Note: the PDK is modified. The flow below ran on IHP SG13G2 with a modified .lib file, in which the cells' delays, pin capacitances and power were randomly rescaled. The results are therefore not those of the original IHP SG13G2. The other PDK files (.lef, .gds, wire RC) are unchanged.

<file path="config.mk">
export PLATFORM = ihp-sg13g2
export DESIGN_NAME = norm_sched
export DESIGN_NICKNAME = d
export VERILOG_FILES = /design/src/rtl/norm_pkg.sv /design/src/rtl/norm_sched_clz.sv /design/src/rtl/norm_sched.sv
export SDC_FILE = /design/constraint.sdc
export NUM_CORES = 1
export LEC_CHECK = 0
export ABC_AREA = 1
export BUFFER_PORTS_ARGS = -buffer_cell sg13g2_buf_2
export CAP_MARGIN = 20
export CORE_AREA = 18 18 191 194
export CTS_CLUSTER_DIAMETER = 80
export CTS_CLUSTER_SIZE = 6
export DETAILED_ROUTE_END_ITERATION = 8
export DIE_AREA = 0 0 209 212
export HOLD_SLACK_MARGIN = 0.05
export LIB_FILES = /design/modified/sg13g2_stdcell_typ_1p20V_25C.lib
export PLACE_DENSITY_LB_ADDON = 0.15
export SETUP_SLACK_MARGIN = 0.4
export SYNTH_ARGS = -nofsm -noshare
export SYNTH_HDL_FRONTEND = slang
export SYNTH_SLANG_ARGS = --single-unit
</file>
<file path="constraint.sdc">
create_clock -name clk -period 5.5 [get_ports clk]
set_input_delay 0.275 -clock clk [delete_from_list [all_inputs] [get_ports clk]]
set_output_delay 0.275 -clock clk [all_outputs]
set_load 0.01 [all_outputs]
</file>
<file path="src/rtl/norm_pkg.sv">
// Shared types and constants for the CLZ / normalize sequencer.
package norm_pkg;

  localparam int unsigned DATA_W = 32;
  localparam int unsigned CNT_W  = 6;

  localparam logic OP_CLZ  = 1'b0;
  localparam logic OP_NORM = 1'b1;

  typedef enum logic [1:0] {
    IDLE,
    COUNT,
    SHIFT,
    DONE
  } state_t;

  typedef struct packed {
    logic [DATA_W-1:0] a;
    logic              op;
    logic              id;
  } req_t;

  // A count of 32 (bit 5 set) clears the word instead of wrapping the shift amount.
  function automatic logic [DATA_W-1:0] shl_sat(input logic [DATA_W-1:0] a,
                                                input logic [CNT_W-1:0]  n);
    return n[CNT_W-1] ? '0 : (a << n[CNT_W-2:0]);
  endfunction

endpackage

</file>
<file path="src/rtl/norm_sched_clz.sv">
// Combinational 32-bit count-leading-zeros; all-zero input yields 32.
module clz (
  input  logic [31:0] a_i,
  output logic [31:0] count_o
);

  // Scanning upward lets the highest set bit win the last assignment.
  always_comb begin
    count_o = 32'd32;
    for (int unsigned i = 0; i < 32; i++) begin
      if (a_i[i]) count_o = 32'(31 - i);
    end
  end

endmodule

</file>
<file path="src/rtl/norm_sched.sv">
// Two-requester arbiter and sequencer around a shared clz and left shifter.
module norm_sched #(
  parameter bit FAIR = 1'b1
) (
  input  logic        clk,
  input  logic        reset,
  input  logic        req0_valid,
  output logic        req0_ready,
  input  logic        req0_op,
  input  logic [31:0] req0_a,
  input  logic        req1_valid,
  output logic        req1_ready,
  input  logic        req1_op,
  input  logic [31:0] req1_a,
  output logic        res_valid,
  input  logic        res_ready,
  output logic        res_id,
  output logic [31:0] res_value,
  output logic [5:0]  res_count,
  output logic        busy
);
  import norm_pkg::*;

  state_t             state_q;
  req_t               req_q;
  logic               ptr_q;
  logic [CNT_W-1:0]   cnt_q;
  logic [DATA_W-1:0]  value_q;
  logic               valid_q;
  logic               busy_q;

  logic               grant0;
  logic               grant1;
  logic [31:0]        clz_raw;
  logic [CNT_W-1:0]   clz_cnt;
  logic               unused_clz_hi;

  clz u_clz (
    .a_i     (req_q.a),
    .count_o (clz_raw)
  );

  assign clz_cnt       = clz_raw[CNT_W-1:0];
  assign unused_clz_hi = ^clz_raw[31:CNT_W];

  // ptr_q names the requester that wins a tie when round-robin is enabled.
  always_comb begin
    grant0 = 1'b0;
    grant1 = 1'b0;
    if (FAIR && req0_valid && req1_valid) begin
      grant0 = ~ptr_q;
      grant1 = ptr_q;
    end else begin
      grant0 = req0_valid;
      grant1 = req1_valid & ~req0_valid;
    end
  end

  assign req0_ready = (state_q == IDLE) & grant0 & ~reset;
  assign req1_ready = (state_q == IDLE) & grant1 & ~reset;

  always_ff @(posedge clk) begin
    if (reset) begin
      state_q <= IDLE;
      req_q   <= '0;
      ptr_q   <= 1'b0;
      cnt_q   <= '0;
      value_q <= '0;
      valid_q <= 1'b0;
      busy_q  <= 1'b0;
    end else begin
      case (state_q)
        IDLE: begin
          if (req0_ready || req1_ready) begin
            req_q.a  <= req1_ready ? req1_a  : req0_a;
            req_q.op <= req1_ready ? req1_op : req0_op;
            req_q.id <= req1_ready;
            busy_q   <= 1'b1;
            state_q  <= COUNT;
          end
        end
        COUNT: begin
          cnt_q <= clz_cnt;
          if (req_q.op == OP_CLZ) begin
            value_q <= {{(DATA_W-CNT_W){1'b0}}, clz_cnt};
            valid_q <= 1'b1;
            state_q <= DONE;
          end else begin
            state_q <= SHIFT;
          end
        end
        SHIFT: begin
          value_q <= shl_sat(req_q.a, cnt_q);
          valid_q <= 1'b1;
          state_q <= DONE;
        end
        DONE: begin
          if (res_ready) begin
            valid_q <= 1'b0;
            busy_q  <= 1'b0;
            ptr_q   <= ~req_q.id;
            state_q <= IDLE;
          end
        end
        default: state_q <= IDLE;
      endcase
    end
  end

  assign res_valid = valid_q;
  assign res_id    = req_q.id;
  assign res_value = value_q;
  assign res_count = cnt_q;
  assign busy      = busy_q;

endmodule

</file>
<file path="ihp-sg13g2_excerpts/config.mk">
# Excerpt of ihp-sg13g2/config.mk
# A value set with ?= is a default, which the design's own settings replace.
export DONT_USE_CELLS += \
sg13g2_lgcp_1 \
sg13g2_sighold \
sg13g2_slgcp_1 \
sg13g2_dfrbp_2
export CORE_MARGIN ?= 17.5
export PLACE_DENSITY ?= 0.65
export MIN_ROUTING_LAYER    ?= Metal2
export MAX_ROUTING_LAYER    ?= Metal5
</file>
<file path="ihp-sg13g2_excerpts/tech.lef">
# Excerpt of ihp-sg13g2/lef/sg13g2_tech.lef
LAYER Metal1
  TYPE ROUTING ;
  DIRECTION HORIZONTAL ;
  PITCH 0.42 ;
  WIDTH 0.16 ;
END Metal1
LAYER Metal2
  TYPE ROUTING ;
  DIRECTION VERTICAL ;
  PITCH 0.48 ;
  WIDTH 0.20 ;
END Metal2
LAYER Metal3
  TYPE ROUTING ;
  DIRECTION HORIZONTAL ;
  PITCH 0.42 ;
  WIDTH 0.20 ;
END Metal3
LAYER Metal4
  TYPE ROUTING ;
  DIRECTION VERTICAL ;
  PITCH 0.48 ;
  WIDTH 0.20 ;
END Metal4
LAYER Metal5
  TYPE ROUTING ;
  DIRECTION HORIZONTAL ;
  PITCH 0.42 ;
  WIDTH 0.20 ;
END Metal5
# Excerpt of ihp-sg13g2/lef/sg13g2_stdcell.lef
SITE CoreSite
  CLASS CORE ;
  SIZE 0.48 BY 3.78 ;
END CoreSite
</file>
<file path="ihp-sg13g2_excerpts/setRC.tcl">
# Excerpt of ihp-sg13g2/setRC.tcl
# kohm/um and pF/um, for estimates until the routed wires are extracted.
set_layer_rc -layer Metal2 -resistance 2.53519E-03 -capacitance 1.69121E-04
set_layer_rc -layer Metal3 -resistance 1.54329E-03 -capacitance 1.82832E-04
set_layer_rc -layer Metal4 -resistance 6.31424E-04 -capacitance 1.66454E-04
set_layer_rc -layer Metal5 -resistance 6.84051E-04 -capacitance 8.57431E-05
set_wire_rc -signal -resistance 2.07259E-03 -capacitance 1.73072E-04
set_wire_rc -clock -resistance 2.48603E-03 -capacitance 1.44812E-04
</file>
<file path="ihp-sg13g2_excerpts/modified/cells.lib">
/* Modified .lib (not the original IHP SG13G2 values) */
/* An excerpt, not the whole library; the values are the modified ones that the flow read. Cells:
   for some kinds of gate, the type with the most instances after synthesis of run 1. Some cells of
   the worst setup path after synthesis of run 1 are included. Some of that path's arcs have their
   delay table, with only the index points near the path's slews and loads. The other tables are
   samples, cut to their first index points. Other cells, attributes and tables are omitted. */
/* /design/modified/sg13g2_stdcell_typ_1p20V_25C.lib (modified) */
library (sg13g2_stdcell_typ_1p20V_25C) {
  delay_model : table_lookup;
  capacitive_load_unit (1,pf);
  leakage_power_unit : "1pW";
  time_unit : "1ns";
  voltage_unit : "1V";
  nom_voltage : 1.2;
  power_lut_template (POWER_7x7ds1) {
    variable_1 : input_transition_time;
    variable_2 : total_output_net_capacitance;
  }
  lu_table_template (TIMING_DELAY_7x7ds1) {
    variable_1 : input_net_transition;
    variable_2 : total_output_net_capacitance;
  }
  power_lut_template (passive_POWER_7x1ds1) {
    variable_1 : input_transition_time;
  }
  cell (sg13g2_a21oi_1) {
    area : 9.072;
    cell_leakage_power : 72.1205;
    pin (Y) {
      direction : "output";
      function : "!((A1*A2)+B1)";
      max_capacitance : 0.3;
      timing () {
        related_pin : "A1";
        timing_sense : negative_unate;
        timing_type : combinational;
        cell_rise (TIMING_DELAY_7x7ds1) {
          index_1 ("0.0186, 0.0966");
          index_2 ("0.001, 0.0234");
          values ( \
            "0.0581686, 0.221592", \
            "0.0900833, 0.261841" \
          );
        }
      }
    }
    pin (A1) {
      direction : "input";
      capacitance : 0.00358656;
      rise_capacitance : 0.00355324;
      fall_capacitance : 0.00361988;
    }
    pin (A2) {
      direction : "input";
      capacitance : 0.00362889;
      rise_capacitance : 0.00368403;
      fall_capacitance : 0.00357376;
    }
    pin (B1) {
      direction : "input";
      capacitance : 0.00342517;
      rise_capacitance : 0.00350907;
      fall_capacitance : 0.00334127;
    }
  }
  cell (sg13g2_and2_1) {
    area : 9.072;
    cell_leakage_power : 111.464;
    pin (X) {
      direction : "output";
      function : "(A*B)";
      max_capacitance : 0.3;
      timing () {
        related_pin : "A";
        timing_sense : positive_unate;
        timing_type : combinational;
        cell_rise (TIMING_DELAY_7x7ds1) {
          index_1 ("0.0186, 0.0966");
          index_2 ("0.001, 0.0234");
          values ( \
            "0.078894, 0.160748", \
            "0.1172, 0.200212" \
          );
        }
      }
    }
    pin (A) {
      direction : "input";
      capacitance : 0.00251713;
      rise_capacitance : 0.00251893;
      fall_capacitance : 0.00251533;
    }
    pin (B) {
      direction : "input";
      capacitance : 0.00251076;
      rise_capacitance : 0.0025636;
      fall_capacitance : 0.00245791;
    }
  }
  cell (sg13g2_buf_1) {
    area : 7.2576;
    cell_leakage_power : 55.1585;
    pin (X) {
      direction : "output";
      function : "A";
      max_capacitance : 0.3;
      timing () {
        related_pin : "A";
        timing_sense : positive_unate;
        timing_type : combinational;
        cell_rise (TIMING_DELAY_7x7ds1) {
          index_1 ("0.0186, 0.0966, 0.174");
          index_2 ("0.001, 0.0234, 0.039");
          values ( \
            "0.0641142, 0.148756, 0.204969", \
            "0.107037, 0.192504, 0.248809", \
            "0.133887, 0.220305, 0.276502" \
          );
        }
      }
    }
    pin (A) {
      direction : "input";
      capacitance : 0.00203705;
      rise_capacitance : 0.00206346;
      fall_capacitance : 0.00201065;
    }
  }
  cell (sg13g2_dfrbpq_1) {
    area : 48.9888;
    cell_leakage_power : 245.048;
    pin (Q) {
      direction : "output";
      function : "IQ";
      max_capacitance : 0.3;
      timing () {
        related_pin : "CLK";
        timing_sense : non_unate;
        timing_type : rising_edge;
        cell_rise (TIMING_DELAY_7x7ds1) {
          index_1 ("0.0186, 0.0966");
          index_2 ("0.0234, 0.039");
          values ( \
            "0.356705, 0.426444", \
            "0.41812, 0.488046" \
          );
        }
      }
    }
    pin (CLK) {
      direction : "input";
      capacitance : 0.00252041;
      rise_capacitance : 0.00270211;
      fall_capacitance : 0.00230842;
      internal_power () {
        rise_power (passive_POWER_7x1ds1) {
          index_1 ("0.0186, 0.0966, 0.174");
          values ( \
            "0.0129248, 0.0124728, 0.0125037" \
          );
        }
      }
    }
    pin (D) {
      direction : "input";
      capacitance : 0.00129185;
      rise_capacitance : 0.00128267;
      fall_capacitance : 0.00130105;
    }
    pin (RESET_B) {
      direction : "input";
      capacitance : 0.00462886;
      rise_capacitance : 0.0046379;
      fall_capacitance : 0.00462133;
    }
    ff (IQ,IQN) {
      clear : "RESET_B'";
      clocked_on : "CLK";
      next_state : "D";
    }
  }
  cell (sg13g2_inv_1) {
    area : 5.4432;
    cell_leakage_power : 35.2818;
    pin (Y) {
      direction : "output";
      function : "!(A)";
      max_capacitance : 0.3;
    }
    pin (A) {
      direction : "input";
      capacitance : 0.0026954;
      rise_capacitance : 0.00274405;
      fall_capacitance : 0.00264677;
    }
  }
  cell (sg13g2_inv_8) {
    area : 18.144;
    pin (Y) {
      direction : "output";
      function : "!(A)";
      max_capacitance : 2.4;
      timing () {
        related_pin : "A";
        timing_sense : negative_unate;
        timing_type : combinational;
        cell_fall (TIMING_DELAY_7x7ds1) {
          index_1 ("0.174, 0.3294");
          index_2 ("0.001, 0.1872");
          values ( \
            "0.054982, 0.215601", \
            "0.0684745, 0.287709" \
          );
        }
      }
    }
    pin (A) {
      direction : "input";
      capacitance : 0.0211037;
      rise_capacitance : 0.021481;
      fall_capacitance : 0.0207263;
    }
  }
  cell (sg13g2_nand2_1) {
    area : 7.2576;
    cell_leakage_power : 66.6214;
    pin (Y) {
      direction : "output";
      function : "!(A*B)";
      max_capacitance : 0.3;
      internal_power () {
        related_pin : "B";
        rise_power (POWER_7x7ds1) {
          index_1 ("0.0186, 0.0966, 0.174");
          index_2 ("0.001, 0.0234, 0.039");
          values ( \
            "0.00184142, 0.0019807, 0.0019574", \
            "0.00169741, 0.0018522, 0.0018571", \
            "0.00180724, 0.00179398, 0.00182901" \
          );
        }
      }
    }
    pin (A) {
      direction : "input";
      capacitance : 0.00291479;
      rise_capacitance : 0.00295692;
      fall_capacitance : 0.00287266;
    }
    pin (B) {
      direction : "input";
      capacitance : 0.0030079;
      rise_capacitance : 0.00312699;
      fall_capacitance : 0.0028888;
    }
  }
  cell (sg13g2_nand2_2) {
    area : 10.8864;
    pin (Y) {
      direction : "output";
      function : "!(A*B)";
      max_capacitance : 0.6;
      timing () {
        related_pin : "A";
        timing_sense : negative_unate;
        timing_type : combinational;
        cell_rise (TIMING_DELAY_7x7ds1) {
          index_1 ("0.0186, 0.0966");
          index_2 ("0.001, 0.0468");
          values ( \
            "0.0239204, 0.101431", \
            "0.0455971, 0.151342" \
          );
        }
        cell_fall (TIMING_DELAY_7x7ds1) {
          index_1 ("0.0186, 0.0966");
          index_2 ("0.001, 0.0468");
          values ( \
            "0.032478, 0.15033", \
            "0.0569371, 0.198765" \
          );
        }
      }
    }
    pin (A) {
      direction : "input";
      capacitance : 0.00564754;
      rise_capacitance : 0.00574106;
      fall_capacitance : 0.00555402;
    }
    pin (B) {
      direction : "input";
      capacitance : 0.00577026;
      rise_capacitance : 0.00601183;
      fall_capacitance : 0.00552869;
    }
  }
  cell (sg13g2_nor4_1) {
    area : 10.8864;
    cell_leakage_power : 77.8142;
    pin (Y) {
      direction : "output";
      function : "!(A+B+C+D)";
      max_capacitance : 0.3;
      timing () {
        related_pin : "A";
        timing_sense : negative_unate;
        timing_type : combinational;
        cell_rise (TIMING_DELAY_7x7ds1) {
          index_1 ("0.0186, 0.0966, 0.174");
          index_2 ("0.001, 0.0234, 0.039");
          values ( \
            "0.192344, 0.635119, 0.93951", \
            "0.234327, 0.678397, 0.983558", \
            "0.2623, 0.71045, 1.01622" \
          );
        }
      }
    }
    pin (A) {
      direction : "input";
      capacitance : 0.00316595;
      rise_capacitance : 0.00312954;
      fall_capacitance : 0.00320236;
    }
    pin (B) {
      direction : "input";
      capacitance : 0.00318318;
      rise_capacitance : 0.0031735;
      fall_capacitance : 0.00319285;
    }
    pin (C) {
      direction : "input";
      capacitance : 0.00315067;
      rise_capacitance : 0.00316534;
      fall_capacitance : 0.00313599;
    }
    pin (D) {
      direction : "input";
      capacitance : 0.00300255;
      rise_capacitance : 0.00309993;
      fall_capacitance : 0.00290517;
    }
  }
  cell (sg13g2_o21ai_1) {
    area : 9.072;
    cell_leakage_power : 110.177;
    pin (Y) {
      direction : "output";
      function : "!((A1+A2)*B1)";
      max_capacitance : 0.3;
      timing () {
        related_pin : "A1";
        timing_sense : negative_unate;
        timing_type : combinational;
        cell_rise (TIMING_DELAY_7x7ds1) {
          index_1 ("0.0186, 0.0966, 0.174");
          index_2 ("0.001, 0.0234, 0.039");
          values ( \
            "0.0895676, 0.29966, 0.443519", \
            "0.127767, 0.343083, 0.48732", \
            "0.152605, 0.380245, 0.525011" \
          );
        }
      }
      internal_power () {
        related_pin : "B1";
        rise_power (POWER_7x7ds1) {
          index_1 ("0.0186, 0.0966");
          index_2 ("0.001, 0.0234");
          values ( \
            "0.00222672, 0.00290197", \
            "0.00202507, 0.00259164" \
          );
        }
      }
    }
    pin (A1) {
      direction : "input";
      capacitance : 0.00370871;
      rise_capacitance : 0.0038106;
      fall_capacitance : 0.00360681;
    }
    pin (A2) {
      direction : "input";
      capacitance : 0.00367466;
      rise_capacitance : 0.00388029;
      fall_capacitance : 0.00346903;
    }
    pin (B1) {
      direction : "input";
      capacitance : 0.00353059;
      rise_capacitance : 0.00362958;
      fall_capacitance : 0.0034316;
    }
  }
  cell (sg13g2_tiehi) {
    area : 7.2576;
    cell_leakage_power : 31.3557;
    pin (L_HI) {
      direction : "output";
      function : "1";
    }
  }
}
</file>
The following results are with the modified .lib, not the original.
[Use of the excerpt's cells after synthesis of run 1]
Instances and area
  nand2_1: number 203, area of all instances 1473.3 um^2
  o21ai_1: number 105, area of all instances 952.6 um^2
  dfrbpq_1: number 77, area of all instances 3772.1 um^2
  inv_1: number 66, area of all instances 359.3 um^2
  a21oi_1: number 60, area of all instances 544.3 um^2
  buf_1: number 49, area of all instances 355.6 um^2
  nand2_2: number 30, area of all instances 326.6 um^2
  nor4_1: number 6, area of all instances 65.3 um^2
  and2_1: number 6, area of all instances 54.4 um^2
  inv_8: number 2, area of all instances 36.3 um^2
  tiehi: number 1, area of all instances 7.3 um^2
  types not in the excerpt (14): number 251, area of all instances 2306.0 um^2
  all cells: number 856, area of all instances 10253.1 um^2

[Worst setup path after synthesis of run 1, arc by arc]
OpenSTA, ideal clock, no wires.
Launch
  path kind: flip-flop to flip-flop
  launch clock arrival: 0.0000 ns
Arc by arc
  dfrbpq_1: arc CLK -> Q, edge in and out rise -> rise, slew at the input 0.0000 ns, fanout 4, load 0.0316 pF, arc delay 0.3789 ns
  inv_8: arc A -> Y, edge in and out rise -> fall, slew at the input 0.2191 ns, fanout 3, load 0.0113 pF, arc delay 0.0688 ns
  nand2_2: arc B -> Y, edge in and out fall -> rise, slew at the input 0.0534 ns, fanout 1, load 0.0057 pF, arc delay 0.0504 ns
  nand2_2: arc A -> Y, edge in and out rise -> fall, slew at the input 0.0371 ns, fanout 1, load 0.0056 pF, arc delay 0.0506 ns
  nand2_2: arc A -> Y, edge in and out fall -> rise, slew at the input 0.0382 ns, fanout 1, load 0.0057 pF, arc delay 0.0381 ns
  nand2_2: arc A -> Y, edge in and out rise -> fall, slew at the input 0.0354 ns, fanout 1, load 0.0056 pF, arc delay 0.0500 ns
  nand2_2: arc A -> Y, edge in and out fall -> rise, slew at the input 0.0378 ns, fanout 1, load 0.0057 pF, arc delay 0.0380 ns
  nand2_2: arc A -> Y, edge in and out rise -> fall, slew at the input 0.0364 ns, fanout 1, load 0.0056 pF, arc delay 0.0503 ns
  nand2_2: arc A -> Y, edge in and out fall -> rise, slew at the input 0.0380 ns, fanout 1, load 0.0057 pF, arc delay 0.0381 ns
  nand2_2: arc A -> Y, edge in and out rise -> fall, slew at the input 0.0379 ns, fanout 1, load 0.0056 pF, arc delay 0.0508 ns
  nand2_2: arc A -> Y, edge in and out fall -> rise, slew at the input 0.0391 ns, fanout 1, load 0.0057 pF, arc delay 0.0384 ns
  nand2_2: arc A -> Y, edge in and out rise -> fall, slew at the input 0.0429 ns, fanout 1, load 0.0056 pF, arc delay 0.0526 ns
  [9 not listed]
  nand2_2: arc A -> Y, edge in and out rise -> fall, slew at the input 0.0429 ns, fanout 1, load 0.0056 pF, arc delay 0.0526 ns
  nand2_2: arc A -> Y, edge in and out fall -> rise, slew at the input 0.0432 ns, fanout 1, load 0.0057 pF, arc delay 0.0397 ns
  nand2_2: arc A -> Y, edge in and out rise -> fall, slew at the input 0.0429 ns, fanout 1, load 0.0056 pF, arc delay 0.0526 ns
  nand2_2: arc A -> Y, edge in and out fall -> rise, slew at the input 0.0431 ns, fanout 1, load 0.0057 pF, arc delay 0.0397 ns
  nand2_2: arc A -> Y, edge in and out rise -> fall, slew at the input 0.0429 ns, fanout 1, load 0.0056 pF, arc delay 0.0526 ns
  nand2_2: arc A -> Y, edge in and out fall -> rise, slew at the input 0.0415 ns, fanout 1, load 0.0057 pF, arc delay 0.0392 ns
  nand2_2: arc A -> Y, edge in and out rise -> fall, slew at the input 0.0447 ns, fanout 1, load 0.0056 pF, arc delay 0.0532 ns
  nand2_2: arc A -> Y, edge in and out fall -> rise, slew at the input 0.0416 ns, fanout 1, load 0.0057 pF, arc delay 0.0392 ns
  nand2_2: arc A -> Y, edge in and out rise -> fall, slew at the input 0.0431 ns, fanout 1, load 0.0056 pF, arc delay 0.0526 ns
  nand2_2: arc A -> Y, edge in and out fall -> rise, slew at the input 0.0437 ns, fanout 2, load 0.0059 pF, arc delay 0.0402 ns
  nand3_1: arc A -> Y, edge in and out rise -> fall, slew at the input 0.0435 ns, fanout 1, load 0.0036 pF, arc delay 0.0800 ns
  a21oi_1: arc A1 -> Y, edge in and out fall -> rise, slew at the input 0.0735 ns, fanout 1, load 0.0013 pF, arc delay 0.0828 ns
At the end point
  arrival: 1.9330 ns
  data required time: 5.2867 ns
  path slack: 3.3537 ns

The following results are with the modified .lib, not the original.
==> results of run 1 <==
==> per-layer routing <==
layer   vias to the layer above  track usage [%]
Metal1                     3206                -
Metal2                     2526             18.4
Metal3                       83             12.2
Metal4                        0            0.111
Metal5                        -                0
==> stage by stage <==
step | hold WS [ps] | util (%)
floorplan | 439 | -
global placement | 455 | 39.8
detailed placement | 457 | 39.8
CTS | 143 | 42.4
global route | 154 | 42.4
finish | 156 | 42.4
==> state kept, by name, summed over array words and instances (netlist names) <==
register	flops
req_q	33
res_value	32
res_count	6
state_q	2
busy	1
ptr_q	1
res_id	1
res_valid	1
==> power by group <==
| part | switching (mW) | total, mW | internal [mW] |
|---|---|---|---|
| combinational | 0.670 | 1.04 | 0.368 |
| sequential | 0.0607 | 1.12 | 1.06 |
| clock | 0.181 | 0.499 | 0.317 |
| total | 0.911 | 2.66 | 1.75 |
==> kinds of logic after synthesis <==
group	synth area share, %
buf+inv	9.54
compound gates	15.2
other cells	0.0708
simple gates	38.4
flops	36.8
==> layout by cell type (no fill, tap or decap), drive strengths merged <==
| cell | synthesis | layout |
|---|---|---|
| tiehi | 1 | 77 |
| inv | 80 | 83 |
| nand2 | 233 | 233 |
| dfrbpq | 77 | 77 |
| nand2b | 104 | 104 |
| and2 | 6 | 6 |
| nand4 | 3 | 3 |
| a22oi | 2 | 2 |
| nor2 | 5 | 5 |
| o21ai | 105 | 105 |
| nor2b | 2 | 2 |
| nor3 | 2 | 2 |
| a21o | 3 | 3 |
| nand3 | 107 | 107 |
| buf | 59 | 210 |
| nor4 | 6 | 6 |
| a21oi | 60 | 60 |
==> area by class of cell <==
cell class | count | area [µm²]
fill | 2003 | 17300
multi-input combinational | 638 | 5500
sequential | 77 | 3770
timing repair buffer | 193 | 1610
clock buffer | 17 | 749
tie | 77 | 559
inverter | 80 | 497
clock inverter | 3 | 16.3
==> critical path: stages (launching register included) <==
cell,delay [ps]
dfrbpq_1,310
buf_1,200
buf_1,240
buf_1,240
buf_1,240
buf_1,250
buf_1,250
o21ai_1,190
o21ai_1,150
inv_1,70
o21ai_1,70
nand3_1,120
nand3_1,90
nand3_1,100
nand2_1,50
inv_1,50
==> final timing paths <==
| path | end |
|---|---|
| worst min-delay path | req_q[33]$_SDFFE_PP0P_ |
| worst max register to register | res_value[30]$_SDFFE_PP0P_ |
| worst max-delay path | res_value[30]$_SDFFE_PP0P_ |
| worst min register to register | res_value[7]$_SDFFE_PP0P_ |
==> run summary, run 1 <==
crit path kind -> reg -> reg
Synth area leaders -> dfrbpq_1 (37%), nand2_1 (14%), nand3_1 (9.5%)
CTS Buf Count -> 17
routed vias -> 5,815
share of layout cells above drive strength 1 -> 16.0%
most frequent cell after synthesis -> nand2_1
Hold Path Class -> in -> reg
Routed WL per cell -> 22.5 µm
Ports -> 114
Clock Sinks -> 77
dpl hpwl -> 20,500 µm
hold_sp -> reset
failing checks -> max-fanout violations
GRT overflow -> 0
global-route wire length before repair -> 38,400 µm
Residual DRC -> 0
Post-Place Setup Slack -> 2730 ps
Routed Metal3 length -> 11,000 µm
crit share post-route -> 50.8%
core area -> 30,000 µm²
initial core utilization -> 34.2%
RSZ-0062 raised after global routing -> false
flop-to-flop setup slack -> 2710 ps
number of port buffers -> 113
Worst-path clk slew -> 40 ps
largest net degree at the start of global routing -> 17
Layout Skew -> 6.36 ps
Final Hold Fails -> 0
CP Launch Point -> res_count[0]$_SDFFE_PP0P_
Power Density -> 209 nW/µm²
sequential fraction of the synthesis area -> 36.8%
largest area contributor in the netlist -> dfrbpq_1
antenna-violating nets left -> 0
# hold bufs at CTS -> 0
Worst Reg-to-Reg Cells -> 15
placed insts -> 1,065
FMAX -> 358 MHz
Die W -> 209 µm
post-route cell area -> 12,700 µm²
Layout area overhead -> 23.8%
Post-Syn Area per Cell -> 12.0 µm²
WP data required -> 5700 ps
status -> finished with violations
# nets final -> 1,155
setup TNS -> 0 ps
Yosys cell types -> 25
Total Wirelength -> 24,400 µm
CTS max path bufs -> 2
final setup vio count -> 0
n_diodes -> 0
peak supply drop -> 7.95 mV
placed cell area -> 11,900 µm²
data arrival time of the worst path -> 3000 ps
CTS tree -> built
non-filler cells in the finished layout -> 1,085
slew margin rel. -> 74.2%
Yosys Warn Count -> 1
vias in the first global route -> 6,025
min cycle time layout -> 2790 ps
max-fanout violation count -> 1
actual slew at the worst max-slew pin -> 646 ps
die extent in y -> 212 µm
top_reg_cell synth -> dfrbpq_1
Worst R2R Start -> res_count[0]$_SDFFE_PP0P_
DRT iter0 DRCs -> 254
Worst setup SP type -> flop
Metal2 Wirelength -> 12,800 µm
DRT Pass-1 Iters -> 4
routability cong. -> 0.528
Post-Syn Area -> 10,300 µm²
critical path endpoint category -> flop
row count -> 46
TAP cells -> 0
clock insertion delay at the later pin of the skew report -> 390 ps
PnR worst setup slack -> 2710 ps
Final Max Tran Viols -> 0
CTS root buffer -> buf_8
Post-CTS Resized -> 0
Synth Register Bits -> 77
Metal4 routed wirelength -> 655 µm
top sig layer -> Metal4
Post-synth top cells -> nand2_1 (203), nand3_1 (107), o21ai_1 (105)
Vias/cell -> 5.36
Total Routing Usage GR -> 7.50%
Pleak -> 619 nW
Mapped Cells -> 856
maxcap violations -> 0
H-tree depth -> 4
Setup Fix Bufs, Post-CTS -> 0
Yosys top cell area share -> 36.8%
hold path depth -> 2
CP Max Fanout -> 8
total power -> 2.66 mW
full die area -> 44,300 µm²
initial antenna violation count -> 0
(Power assumes the default switching activity.)
==> run 2, diff against run 1 <==
clock period = 2.8 ns   (was 5.5 ns; I/O delays follow)
The following results are with the modified .lib, not the original.
==> run 2 against run 1 <==
Net effect:
- the run still ends with max-fanout violations unresolved
- flip-flop and latch count did not move
- critical endpoint is now res_value[0]$_SDFFE_PP0P_
- clock power rose by 94%
- count of clock-buffer cells in the layout did not move
- non-clock buffer count rose by 12
==> run summary, run 2 (synthesis gave the netlist of run 1 again) <==
status -> finished with violations
failing checks -> max-fanout violations
CTS root buffer -> buf_8
data arrival time of the worst path -> 2420 ps
setup TNS -> 0 ps
RSZ-0062 raised after global routing -> true
placed cell area -> 12,000 µm²
Final Max Tran Viols -> 0
dpl hpwl -> 20,300 µm
crit share post-route -> 80.7%
peak supply drop -> 16.4 mV
Total Routing Usage GR -> 7.34%
n_diodes -> 0
number of flip-flops in the largest register -> 33
maxcap violations -> 0
Final Hold Fails -> 0
Layout area overhead -> 25.2%
Hold Path Class -> in -> reg
Worst R2R Start -> req_q[4]$_SDFFE_PP0P_
Reg-to-Reg End -> res_value[0]$_SDFFE_PP0P_
Worst Reg-to-Reg Cells -> 32
initial antenna violation count -> 0
initial core utilization -> 34.2%
Ports -> 114
CTS Buf Count -> 17
share of layout cells above drive strength 1 -> 17.2%
routed vias -> 5,774
Routed WL per cell -> 21.9 µm
min cycle time layout -> 2260 ps
routability cong. -> 0.525
Pleak -> 610 nW
Top reg by flops -> req_q
most frequent cells in the layout -> nand2_1 (202), buf_2 (119), nand3_1 (107)
CTS max path bufs -> 2
largest net degree at the start of global routing -> 17
die extent in y -> 212 µm
final setup vio count -> 0
Total Wirelength -> 24,000 µm
DRT Pass-1 Iters -> 4
commonest non-fill, non-tap cell in the layout -> nand2_1
Hold Path End -> req_q[27]$_SDFFE_PP0P_
antenna-violating nets left -> 0
Die W -> 209 µm
DRT iter0 DRCs -> 205
actual slew at the worst max-slew pin -> 538 ps
core area -> 30,000 µm²
Worst-path clk slew -> 40 ps
Power Density -> 408 nW/µm²
CTS tree -> built
CP most frequent cell -> nand2_2
FMAX -> 443 MHz
critical path endpoint category -> flop
flop-to-flop setup slack -> 540 ps
row count -> 46
CP Max Fanout -> 4
Clock Sinks -> 77
CP delay by family, top -> simple AND/OR/NAND/NOR gates
Slowest cell on crit path -> dfrbpq_2
TAP cells -> 0
global-route wire length before repair -> 37,700 µm
post-route cell area -> 12,800 µm²
GRT overflow -> 0
Vias/cell -> 5.26
max-fanout violation count -> 1
# nets final -> 1,167
H-tree depth -> 4
clock insertion delay at the later pin of the skew report -> 380 ps
Layout Skew -> 7.44 ps
WP data required -> 2970 ps
full die area -> 44,300 µm²
CP Launch Point -> req_q[4]$_SDFFE_PP0P_
hold_sp -> req1_a[25]
crit path kind -> reg -> reg
Worst setup SP type -> flop
vias in the first global route -> 6,041
Residual DRC -> 0
hold path depth -> 4
number of port buffers -> 113
CP peak stage delay -> 370 ps
slew margin rel. -> 78.5%
crit path buf inv count -> 1
run 2: final cells by class:
class / instances / area, µm²
timing repair buffer: 205 / 1730
fill: 2029 / 17100
clock inverter: 3 / 16.3
sequential: 77 / 3780
clock buffer: 17 / 749
tie: 77 / 559
multi-input combinational: 638 / 5500
inverter: 80 / 499
run 2: worst reg2reg max path, delay by kind of cell (launching register included):
kind / cells / stage delay (ps)
DFF: 1 / 370
AOI/OAI and AO/OA: 1 / 90
buffers and inverters: 1 / 60
and+or+nand+nor: 30 / 1490
run 2: how the worst max path moves through the flow:
| stage | end | slack (ps) | cells after the start |
|---|---|---|---|
| floorplan | res_value[0]$_SDFFE_PP0P_ | 650 | 32 |
| global placement | res_count[0]$_SDFFE_PP0P_ | 450 | 32 |
| detailed placement | res_count[0]$_SDFFE_PP0P_ | 460 | 32 |
| CTS | res_count[0]$_SDFFE_PP0P_ | 420 | 32 |
| global route | res_value[0]$_SDFFE_PP0P_ | 350 | 33 |
| finish | res_value[0]$_SDFFE_PP0P_ | 540 | 32 |
run 2: timing repair:
action / CTS / global route
setup buffers: 0 / 3
hold buffers: 1 / 0
hold endpoints to repair: 4 / 0
resized for setup: 0 / 9
endpoints found under the setup margin: 0 / 16
run 2: stage by stage:
step / setup slack (ps) / std cells / util (%) / total power [mW] / hold WS (ps)
6_report: 542 / 1097 / 42.8 / 5.23 / 99.9
2_1_floorplan: 654 / 932 / - / 3.67 / 390
3_5_place_dp: 464 / 1073 / 40.1 / 4.29 / 437
4_1_cts: 425 / 1094 / 42.7 / 5.27 / 78.5
5_1_grt: 350 / 1097 / 42.8 / 5.60 / 77.3
3_3_place_gp: 453 / 1073 / 40.1 / 4.29 / 428
run 2: per-layer routing:
metal   share of wire [%]  GRT usage (%)  routed length (µm)  vias to the layer above
Metal5                  0              0                   0                        -
Metal3                 45           12.0               10800                       72
Metal1                  -              -                   -                     3234
Metal4                2.0         0.0805                 475                        0
Metal2                 53           18.0               12700                     2468
run 2: power breakdown:
part | switching [mW] | internal [mW]
combinational | 1.31 | 0.741
clock | 0.342 | 0.623
sequential | 0.132 | 2.09
==> run 3, diff against run 2 <==
ABC_AREA = 0   (was 1)
CORE_AREA = 18 18 196 199   (was 18 18 191 194)
DIE_AREA = 0 0 214 217   (was 0 0 209 212)
clock period = 2.1 ns   (was 2.8 ns; I/O delays follow)
The following results are with the modified .lib, not the original.
==> run 3 against run 2 <==
Net effect:
- the run ends with max-fanout violations, negative setup slack unresolved
- die area grew 4.8%
- via count grew 6.9%
- sequential share of layout area shrank 6.0 points
- worst setup slack lost 570 ps
- clock skew is essentially flat
- hold slack lost 50 ps
- area after synthesis grew 6.7%
- global-route usage grew 0.99 points
- fmax grew 5.9%
- flip-flop and latch count is the same
- design area grew 27%
- largest cell class unchanged
==> run summary, run 3 <==
status -> finished with violations
failing checks -> max-fanout violations, negative setup slack
placed insts -> 979
core area -> 31,600 µm²
Hold Path Class -> in -> reg
CP Max Fanout -> 5
number of flip-flops in the largest register -> 33
initial core utilization -> 34.7%
total power -> 7.85 mW
largest net degree at the start of global routing -> 17
most frequent cells in the layout -> buf_1 (158), buf_2 (152), mux2_1 (96)
CTS Buf Count -> 17
Vias/cell -> 5.67
Worst setup SP type -> flop
GRT overflow -> 0
global-route wire length before repair -> 44,600 µm
WP data required -> 2270 ps
sw frac -> 29.8%
Switch Pwr -> 2.34 mW
Post-Syn Area -> 10,900 µm²
n_diodes -> 0
Power Density -> 483 nW/µm²
Clock Sinks -> 77
initial antenna violation count -> 0
crit share post-route -> 102%
H-tree depth -> 4
max-fanout violation count -> 1
commonest non-fill, non-tap cell in the layout -> buf_1
Yosys cell types -> 33
Total Wirelength -> 29,400 µm
TAP cells -> 0
routed vias -> 6,174
Worst R2R Start -> res_count[1]$_SDFFE_PP0P_
Post-synth top cells -> nor2_1 (107), mux2_1 (100), dfrbpq_1 (77)
PnR worst setup slack -> -32.7 ps
vias in the first global route -> 6,538
RSZ-0062 raised after global routing -> true
Reg-to-Reg End -> res_value[30]$_SDFFE_PP0P_
Post-Syn Area per Cell -> 15.8 µm²
antenna-violating nets left -> 0
CP peak stage delay -> 340 ps
combinational power share -> 45.7%
setup TNS -> -32.7 ps
Slowest cell on crit path -> dfrbpq_2
Final Util -> 51.6%
Top reg by flops -> req_q
Post-Place Setup Slack -> -52.0 ps
Worst-path clk slew -> 40 ps
row count -> 47
Layout area overhead -> 48.7%
Yosys top cell area share -> 34.5%
cells along the critical path -> buf_1 -> buf_8 -> mux2_1 -> mux2_1 -> mux2_1 -> mux2_1 -> a221oi_1 -> nor2_1
DRT Pass-1 Iters -> 4
full die area -> 46,400 µm²
die extent in y -> 217 µm
Int Power -> 5.51 mW
CTS max path bufs -> 2
Hold Path End -> req_q[19]$_SDFFE_PP0P_
Pleak -> 587 nW
slew margin rel. -> 86.5%
placed cell area -> 13,300 µm²
Clk network pwr share -> 17.5%
Synth area leaders -> dfrbpq_1 (34%), mux2_1 (17%), mux4_1 (8.4%)
hold_sp -> req1_a[17]
Yosys Warn Count -> 1
Routed WL per cell -> 27.0 µm
top_reg_cell synth -> dfrbpq_1
Final Max Tran Viols -> 0
Total Routing Usage GR -> 8.33%
Hold WS -> 49.4 ps
CTS root buffer -> buf_8
Ports -> 114
data arrival time of the worst path -> 2300 ps
routability cong. -> 0.540
share of layout cells above drive strength 1 -> 35.0%
CP most frequent cell -> mux2_1
peak supply drop -> 5.73 mV
Layout Skew -> 7.21 ps
crit path kind -> reg -> reg
non-filler cells in the finished layout -> 1,089
Mapped Cells -> 691
number of port buffers -> 113
sequential power share -> 36.8%
sequential fraction of the synthesis area -> 34.5%
dpl hpwl -> 23,200 µm
min cycle time layout -> 2130 ps
maxcap violations -> 0
post-route cell area -> 16,300 µm²
FMAX -> 469 MHz
final setup vio count -> 1
clock insertion delay at the later pin of the skew report -> 390 ps
DRT iter0 DRCs -> 254
most frequent cell after synthesis -> nor2_1
Synth Register Bits -> 77
flop-to-flop setup slack -> -30 ps
number of fill cells -> 1,850
Final Hold Fails -> 0
CTS tree -> built
largest area contributor in the netlist -> dfrbpq_1
Die W -> 214 µm
Worst Reg-to-Reg Cells -> 8
# nets final -> 1,147
critical path endpoint category -> flop
hold path depth -> 3
actual slew at the worst max-slew pin -> 338 ps
Residual DRC -> 0
[run 3: changes by cell type after synthesis, sizes merged, moves of 20 or more]
| cell | previous run | this run |
|---|---|---|
| nand2 | 233 | 41 |
| nor2 | 5 | 108 |
| mux2 | 0 | 101 |
| nand2b | 104 | 8 |
| nand3 | 107 | 14 |
| o21ai | 105 | 36 |
| inv | 80 | 29 |
| nor3 | 2 | 46 |
| buf | 59 | 83 |
| mux4 | 0 | 24 |
| a21oi | 60 | 38 |
| a22oi | 2 | 22 |
[run 3: worst max-delay path by stage]
stage | endpoint | from | slack (ps)
floorplan | res_value[22]$_SDFFE_PP0P_ | res_count[1]$_SDFFE_PP0P_ | 100
global placement | res_value[30]$_SDFFE_PP0P_ | res_count[1]$_SDFFE_PP0P_ | -10
detailed placement | res_value[29]$_SDFFE_PP0P_ | res_count[2]$_SDFFE_PP0P_ | -50
CTS | res_value[29]$_SDFFE_PP0P_ | res_count[2]$_SDFFE_PP0P_ | -2
global route | res_value[30]$_SDFFE_PP0P_ | res_count[1]$_SDFFE_PP0P_ | -120
finish | res_value[30]$_SDFFE_PP0P_ | res_count[1]$_SDFFE_PP0P_ | -30
[run 3: repair_timing]
item                                   4_1_cts  5_1_grt
gates resized for setup                    134      104
endpoints found under the hold margin       18        7
hold buffers                                17        7
setup endpoints to repair                   73       73
pin swaps                                   49       41
gates cloned                                 0        0
setup buffers                               37       17
[run 3: worst max-delay path, delay by kind of cell (launching register included)]
| kind | cells | cell delay, ps |
|---|---|---|
| flops | 1 | 340 |
| simple gates | 1 | 110 |
| buf+inv | 2 | 260 |
| mux | 4 | 1030 |
| compound gates | 1 | 180 |
[run 3: final cells by class]
| class | count | area [µm²] | share of cell area [%] |
|---|---|---|---|
| tie | 77 | 559 | 3.43 |
| inverter | 29 | 207 | 1.27 |
| clock buffer | 29 | 836 | 5.14 |
| clock inverter | 3 | 16.3 | 0.100 |
| multi-input combinational | 501 | 6710 | 41.2 |
| sequential | 77 | 3810 | 23.4 |
| timing repair buffer | 373 | 4140 | 25.4 |
[run 3: cells by family after synthesis]
logic type,Yosys count,share of synthesized area (%)
flops,77,34.5
buf+inv,112,10.1
other cells,1,0.0663
mux,125,25.1
simple gates,268,20.4
compound gates,108,9.89
[run 3: routing by layer]
layer	track usage (%)	vias up	wire [µm]
Metal4	0.0466	2	819
Metal3	14.0	136	13500
Metal1	-	3218	-
Metal5	0	-	27
Metal2	19.7	2818	15100
[run 3: power by group through the flow]
stage / Clock, mW / Combinational, mW / Sequential [mW]
finish: 1.37 / 3.59 / 2.89
global route: 1.48 / 3.86 / 2.92
CTS: 1.41 / 3.37 / 2.89
detailed placement: 0 / 3.01 / 2.90
global placement: 0 / 2.97 / 2.90
floorplan: 0 / 2.29 / 2.83
